**src/rtl/legv8_exec_unit_pkg.sv**
```systemverilog
// Shared constants, decoded-control record and R-format decode helper for the
// LEGv8 execute/memory slice.
package legv8_exec_unit_pkg;

    // Data memory geometry: 64 words of 32 bits, word index taken from byte address [7:2].
    localparam int MEM_DEPTH  = 64;
    localparam int MEM_ADDR_W = 6;

    // Opcodes, each sized to the instruction field it is matched against.
    localparam logic [10:0] OP_ADD  = 11'h458;
    localparam logic [10:0] OP_SUB  = 11'h658;
    localparam logic [10:0] OP_AND  = 11'h450;
    localparam logic [10:0] OP_ORR  = 11'h550;
    localparam logic [10:0] OP_EOR  = 11'h650;
    localparam logic [10:0] OP_LDUR = 11'h7C2;
    localparam logic [10:0] OP_STUR = 11'h7C0;
    localparam logic [9:0]  OP_ADDI = 10'h244;
    localparam logic [8:0]  OP_MOVZ = 9'h1A5;
    localparam logic [7:0]  OP_CBZ  = 8'hB4;
    localparam logic [5:0]  OP_B    = 6'h05;

    // ALU operation codes.
    localparam logic [3:0] ALU_ADD  = 4'd2;
    localparam logic [3:0] ALU_ORR  = 4'd4;
    localparam logic [3:0] ALU_NOR  = 4'd5;
    localparam logic [3:0] ALU_AND  = 4'd6;
    localparam logic [3:0] ALU_PASS = 4'd7;
    localparam logic [3:0] ALU_EOR  = 4'd9;
    localparam logic [3:0] ALU_SUB  = 4'd10;
    localparam logic [3:0] ALU_NAND = 4'd12;
    localparam logic [3:0] ALU_MOV  = 4'd13;

    // Everything the decoder produces for one instruction; registered as a unit.
    typedef struct packed {
        logic [4:0]  readRegister1;
        logic [4:0]  readRegister2;
        logic [4:0]  writeRegister;
        logic        regWriteFlag;
        logic        memReadFlag;
        logic        memWriteFlag;
        logic        memToRegFlag;
        logic        aluSRC;
        logic        branchFlag;
        logic        unconditionalBranchFlag;
        logic [3:0]  aluControlCode;
        logic [31:0] branchOffset;
        logic [31:0] immediate;
    } decoded_t;

    // Register-to-register ops share one field layout and differ only in ALU code.
    function automatic decoded_t rFormat(input logic [31:0] instr, input logic [3:0] code);
        decoded_t d;
        d                = '0;
        d.readRegister1  = instr[9:5];
        d.readRegister2  = instr[20:16];
        d.writeRegister  = instr[4:0];
        d.regWriteFlag   = 1'b1;
        d.aluControlCode = code;
        return d;
    endfunction

endpackage

```
**src/rtl/legv8_exec_unit_alu.sv**
```systemverilog
// Combinational 32-bit ALU: arithmetic/logic ops, carry and zero detection.
module legv8_alu
    import legv8_exec_unit_pkg::*;
(
    input  logic [31:0] operandA,
    input  logic [31:0] operandB,
    input  logic [3:0]  aluControlCode,
    output logic [31:0] result,
    output logic        zeroFlag,
    output logic        carryBit
);

    logic [32:0] sum;

    assign sum = {1'b0, operandA} + {1'b0, operandB};

    // Select the operation result and the carry that goes with it.
    always_comb begin
        // NOTE: defaults first so every path assigns every output -- no latch.
        result   = '0;
        carryBit = 1'b0;
        case (aluControlCode)
            ALU_ADD: begin
                result   = sum[31:0];
                carryBit = sum[32];
            end
            ALU_SUB: begin
                result   = operandA - operandB;
                carryBit = (operandA >= operandB);
            end
            ALU_AND:  result = operandA & operandB;
            ALU_ORR:  result = operandA | operandB;
            ALU_EOR:  result = operandA ^ operandB;
            ALU_NOR:  result = ~(operandA | operandB);
            ALU_NAND: result = ~(operandA & operandB);
            ALU_PASS: result = operandB;
            ALU_MOV:  result = operandB;
            default:  result = '0;
        endcase
    end

    assign zeroFlag = (result == 32'd0);

endmodule

```
**src/rtl/legv8_exec_unit.sv**
```systemverilog
// Execute/memory slice: registered decoder, ALU, 64-word data memory and writeback mux.
module legv8_exec_unit
    import legv8_exec_unit_pkg::*;
(
    input  logic        clock,
    input  logic        resetN,
    input  logic [31:0] instruction,
    input  logic [31:0] readData1,
    input  logic [31:0] readData2,
    output logic [4:0]  readRegister1,
    output logic [4:0]  readRegister2,
    output logic [4:0]  writeRegister,
    output logic        regWriteFlag,
    output logic        memReadFlag,
    output logic        memWriteFlag,
    output logic        memToRegFlag,
    output logic        aluSRC,
    output logic        branchFlag,
    output logic        unconditionalBranchFlag,
    output logic [3:0]  aluControlCode,
    output logic [31:0] branchOffset,
    output logic [31:0] result,
    output logic        zeroFlag,
    output logic        carryBit,
    output logic [31:0] readData
);

    decoded_t              decNext;
    decoded_t              decReg;
    logic [31:0]           operandB;
    logic [MEM_ADDR_W-1:0] wordIndex;
    logic [31:0]           dataMem [MEM_DEPTH];

    // Decode the incoming instruction, longest opcode first.
    always_comb begin
        decNext                = '0;
        decNext.aluControlCode = ALU_ADD;
        case (instruction[31:21])
            OP_ADD: decNext = rFormat(instruction, ALU_ADD);
            OP_SUB: decNext = rFormat(instruction, ALU_SUB);
            OP_AND: decNext = rFormat(instruction, ALU_AND);
            OP_ORR: decNext = rFormat(instruction, ALU_ORR);
            OP_EOR: decNext = rFormat(instruction, ALU_EOR);
            OP_LDUR: begin
                decNext.readRegister1 = instruction[9:5];
                decNext.writeRegister = instruction[4:0];
                decNext.immediate     = {{23{instruction[20]}}, instruction[20:12]};
                decNext.aluSRC        = 1'b1;
                decNext.memReadFlag   = 1'b1;
                decNext.memToRegFlag  = 1'b1;
                decNext.regWriteFlag  = 1'b1;
            end
            OP_STUR: begin
                decNext.readRegister1 = instruction[9:5];
                decNext.readRegister2 = instruction[4:0];
                decNext.immediate     = {{23{instruction[20]}}, instruction[20:12]};
                decNext.aluSRC        = 1'b1;
                decNext.memWriteFlag  = 1'b1;
            end
            default: begin
                if (instruction[31:22] == OP_ADDI) begin
                    decNext.readRegister1 = instruction[9:5];
                    decNext.writeRegister = instruction[4:0];
                    decNext.immediate     = {20'd0, instruction[21:10]};
                    decNext.aluSRC        = 1'b1;
                    decNext.regWriteFlag  = 1'b1;
                end else if (instruction[31:23] == OP_MOVZ) begin
                    decNext.writeRegister  = instruction[4:0];
                    decNext.aluSRC         = 1'b1;
                    decNext.regWriteFlag   = 1'b1;
                    decNext.aluControlCode = ALU_MOV;
                    // Shift amounts of 32 and 48 fall off a 32-bit datapath.
                    case (instruction[22:21])
                        2'd0:    decNext.immediate = {16'd0, instruction[20:5]};
                        2'd1:    decNext.immediate = {instruction[20:5], 16'd0};
                        default: decNext.immediate = '0;
                    endcase
                end else if (instruction[31:24] == OP_CBZ) begin
                    decNext.readRegister2  = instruction[4:0];
                    decNext.branchFlag     = 1'b1;
                    decNext.aluControlCode = ALU_PASS;
                    decNext.branchOffset   = {{13{instruction[23]}}, instruction[23:5]};
                end else if (instruction[31:26] == OP_B) begin
                    decNext.unconditionalBranchFlag = 1'b1;
                    decNext.branchOffset = {{6{instruction[25]}}, instruction[25:0]};
                end
            end
        endcase
    end

    // Hold the decoded instruction for the following cycle; reset discards it.
    always_ff @(posedge clock) begin
        // NOTE: non-blocking so every register samples pre-edge values.
        if (!resetN) decReg <= '0;
        else         decReg <= decNext;
    end

    assign readRegister1           = decReg.readRegister1;
    assign readRegister2           = decReg.readRegister2;
    assign writeRegister           = decReg.writeRegister;
    assign regWriteFlag            = decReg.regWriteFlag;
    assign memReadFlag             = decReg.memReadFlag;
    assign memWriteFlag            = decReg.memWriteFlag;
    assign memToRegFlag            = decReg.memToRegFlag;
    assign aluSRC                  = decReg.aluSRC;
    assign branchFlag              = decReg.branchFlag;
    assign unconditionalBranchFlag = decReg.unconditionalBranchFlag;
    assign aluControlCode          = decReg.aluControlCode;
    assign branchOffset            = decReg.branchOffset;

    assign operandB = decReg.aluSRC ? decReg.immediate : readData2;

    legv8_alu alu (
        .operandA       (readData1),
        .operandB       (operandB),
        .aluControlCode (decReg.aluControlCode),
        .result         (result),
        .zeroFlag       (zeroFlag),
        .carryBit       (carryBit)
    );

    // Byte address wraps modulo 256; low two bits select nothing.
    assign wordIndex = result[7:2];

    // Commit stores at the end of their decoded cycle; reset clears the array and wins over a store.
    always_ff @(posedge clock) begin
        // NOTE: the whole array must reset to zero, so it is flops, not a RAM macro.
        if (!resetN) begin
            for (int i = 0; i < MEM_DEPTH; i++) dataMem[i] <= '0;
        end else if (decReg.memWriteFlag) begin
            dataMem[wordIndex] <= readData2;
        end
    end

    assign readData = decReg.memToRegFlag ? dataMem[wordIndex] : result;

endmodule

```
**config.mk**
```make
export PLATFORM = ihp-sg13g2
export DESIGN_NAME = legv8_exec_unit
export DESIGN_NICKNAME = d
export VERILOG_FILES = /design/src/rtl/legv8_exec_unit_pkg.sv /design/src/rtl/legv8_exec_unit_alu.sv /design/src/rtl/legv8_exec_unit.sv
export SDC_FILE = /design/constraint.sdc
export NUM_CORES = 2
export LEC_CHECK = 0
export ABC_AREA = 1
export BUFFER_PORTS_ARGS = -buffer_cell sg13g2_buf_1
export CAP_MARGIN = 20
export CORE_ASPECT_RATIO = 1.5
export CORE_MARGIN = 22
export CORE_UTILIZATION = 62
export CTS_CLUSTER_DIAMETER = 100
export DETAILED_ROUTE_END_ITERATION = 6
export PLACE_DENSITY = 0.9
export RECOVER_POWER = 25
export SETUP_SLACK_MARGIN = 0.2
export SLEW_MARGIN = 20
export SYNTH_ARGS = -nofsm -noshare
export SYNTH_HDL_FRONTEND = slang
export SYNTH_HIERARCHICAL = 1
export SYNTH_SLANG_ARGS = --single-unit
```
**constraint.sdc**
```tcl
create_clock -name clock -period 3.9 [get_ports clock]
set_input_delay 0 -clock clock [delete_from_list [all_inputs] [get_ports clock]]
set_output_delay 0 -clock clock [all_outputs]
set_load 0.05 [all_outputs]
```
==> impl_results.md <==
* Status: complete, but fails checks
* Failing checks: max-fanout violations, negative setup slack
* Fin. Hold Viols at 0
* Commonest register cell after synthesis: dfrbpq_1
* CTS buffer count at 348
* RSZ-0062 raised after global routing: yes
* Ratio of cells with drive above 1 in the final layout at 11.3%
* Dpl hpwl at 440000 um
* Max Cap Viol at 0
* H-tree depth at 6
* Worst-path clk slew at 30 ps
* Worst hold slack at 139 ps
* CP required at ~3900 ps
* Post-route DRC at 0
* Grt ovf at 0
* Metal4 WL at between 200000 and 250000 um
* Final setup vio count at 25
* Power Dens Cells at 231 nW/um^2
* Final wirelength at 774000 um
* Final Max Tran Viols at 0
* Syn_area_per_cell at 15.2 sq um
* Post-DRT Antenna Nets at 0
* Metal2 Routed Length at 269000 um
* Startpoint Class: flip-flop
* Hold path startpoint: readData2[2]
* Metal3 Wirelength at between 200000 and 300000 um
* Final design utilization at between 70% and 80%
* Routed vias at 130285
* Die X-Extent at 510 um
* Antenna violations before repair at 4
* Mapped cell area at 202000 sq um
* Most frequent CP cell: nand3_1
* Cells on worst reg2reg path at 31
* Worst reg2reg setup slack at -10 ps
* Largest fanout on the critical path at 8
* Non-filler cells, final at 16788
* Family with the most delay on the worst path: simple AND/OR/NAND/NOR gates
* Post-route minimum period at 4060 ps
* Reg2reg end: dataMem[54][15]
* Peak VDD IR at 0.00928 V
* FF+latch count, synth at 2131
* Leak at 7560 nW
* Critical path class: flip-flop to primary output
* Initial drt markers at 22377
* Via density at a little under 8
* Antenna diodes at 0
* Slew headroom at 72.1%
* Worst-margin pin slew at about 700 ps
* CTS sink count at 2131
* Final-stage net count at 16852
* Tap cells at 0
* Power Total at 55.5 mW
* Inst Count DP at 16085
* DRT Pass-1 Iters at 6
* CP max-delay cell: dfrbpq_2
* Max Buffers Root-to-Sink at 4
* I/O pins at between 200 and 250
* Largest net degree at the start of global routing at 17
* Starting density of the core at 62.3%
* CP arrival at 4060 ps
* WL per Instance at 46.1 um
* Hold/Removal Path Class: primary input to flip-flop
* Synth-to-layout area growth at 19.4%
* Synthesized instance count at 13288
* Hold path depth at 4
* Clock root cell: buf_16
* Reg-to-Reg Start: aluSRC
* Vias in the first global route at 107782
* Unique cell type count in the Yosys netlist at 36
* First-pass GRT wire length at 936000 um
* Warnings from Yosys at 4
* WP buf/inv at 5
* Fin crit share at 104%
* Biggest cell delay along the critical path at 210 ps
* Overall Global Routing Usage at 21.8%
* Fmax at 246 MHz
* Row cnt at 184
* Register area share after synthesis at approximately 52%
* Die height at 742 um
* Clk Latency, worst-skew pair at roughly 490 ps
* Setup WS pre-CTS at 15.1 ps
* Core box area at between 300000 and 400000 sq um
* Port-buffer cells at 221
* Die area at 378000 sq um
* Max-fanout violation count at 1
* Clk_skew at 38.2 ps
* Worst Hold Path EP: dataMem[63][2]
* CTS tree: done
* RePlAce Congestion at 0.621
* Fin worst setup slack at -158 ps
* Endpoint type of the worst setup path: primary output
[area by class of cell]
type	count	area, sq um
clock buffers	381	17300
clock inverters	3	20.0
fillers	10407	82800
inverters	1052	6040
multi-input cells	8981	75100
flip-flops and latches	2131	104000
tie cells	2131	15500
repair buffers	2109	22400
[tightest hold or removal path: stages]
cell	delay, ps
buf_1	50
inv_1	130
buf_1	240
o21ai_1	130
[Yosys cell counts, types with 2 or more instances]
master	count	area share [%]
nor2_1	845	3.0
nor2_2	114	0.62
nor3_1	22	0.099
nand2b_1	21	0.094
dfrbpq_1	2131	52
inv_4	21	0.11
a221oi_1	30	0.22
nor3_2	5	0.040
nor2b_1	42	0.19
buf_4	386	2.8
inv_2	62	0.22
buf_1	317	1.1
a22oi_1	35	0.19
nand2_1	4332	16
nor4_1	6	0.032
a21o_1	3	0.019
inv_1	966	2.6
o21ai_1	2907	13
nand3b_1	5	0.031
buf_16	52	1.2
nand2_2	139	0.75
nand4_1	6	0.032
buf_2	62	0.28
nor2b_2	11	0.069
and3_1	3	0.019
buf_8	306	3.6
a21oi_2	32	0.23
inv_8	2	0.018
xnor2_1	10	0.072
nand2b_2	3	0.022
and2_1	7	0.031
nand3_1	298	1.3
a21oi_1	104	0.47
[worst max-delay path by stage]
stage,to,slack (ps),depth (start not counted),start
final,zeroFlag,-160,36,aluSRC
after global routing,zeroFlag,-610,36,aluSRC
after CTS,zeroFlag,40,38,aluSRC
after detailed placement,readData[18],20,27,readData2[0]
after global placement,readData[23],40,27,readData2[0]
after floorplan,zeroFlag,280,36,aluSRC
[per-stage QoR]
stage | setup TNS (ps) | instance area (sq um)
detailed placement | 0 | 214000
global route | -15540 | 241000
floorplan | 0 | 217000
global placement | 0 | 214000
CTS | 0 | 235000
finish | -1850 | 241000
[placed cells by master, fill, tap and decap left out, types with 298 or more instances in the layout]
master / synthesis / layout
buf_16: 52 / 433
nor2_1: 845 / 708
nand3_1: 298 / 298
inv_1: 966 / 958
nand2_2: 139 / 518
dfrbpq_1: 2131 / 2130
tiehi: 1 / 2131
buf_1: 317 / 1445
o21ai_1: 2907 / 2907
nand2_1: 4332 / 3953
[power breakdown]
group          internal, mW  total [mW]  switching, mW
Combinational          1.06        3.85           2.80
Clock                  14.2        22.0           7.81
Sequential             29.6        29.6        0.00102
Total                  44.9        55.5           10.6
[routing by layer]
layer / GRT usage [%] / up-vias / part of all wire, %
Metal1: - / 48675 / -
Metal2: 50.1 / 58072 / 35
Metal4: 11.5 / 2856 / 29
Metal5: 0.899 / - / 3.1
Metal3: 27.8 / 20682 / 33
[state kept, by name, indices dropped and copies added (netlist names)]
signal and flops:
regWriteFlag 1, aluControlCode 4, readRegister2 5, aluSRC 1, writeRegister 5, unconditionalBranchFlag 1, memToRegFlag 1, dataMem 2048
branchFlag 1, decReg 32, memWriteFlag 1, branchOffset 26, readRegister1 5
[logic make-up after synthesis]
family / after synthesis / synth area share [%]
compound gates: 3111 / 14.2
xor+xnor: 11 / 0.0792
buf+inv: 2175 / 11.9
flops: 2131 / 51.8
other cells: 1 / 0.00360
simple gates: 5859 / 22.0
[timing repair]
item / 4_1_cts / 5_1_grt
hold endpoints to repair: 110 / 5
setup buffers: 97 / 137
resized for setup: 432 / 819
pin swaps: 108 / 303
setup endpoints to repair: 436 / 517
hold buffers: 82 / 3
Note: power is estimated with default switching activity, not from simulation.
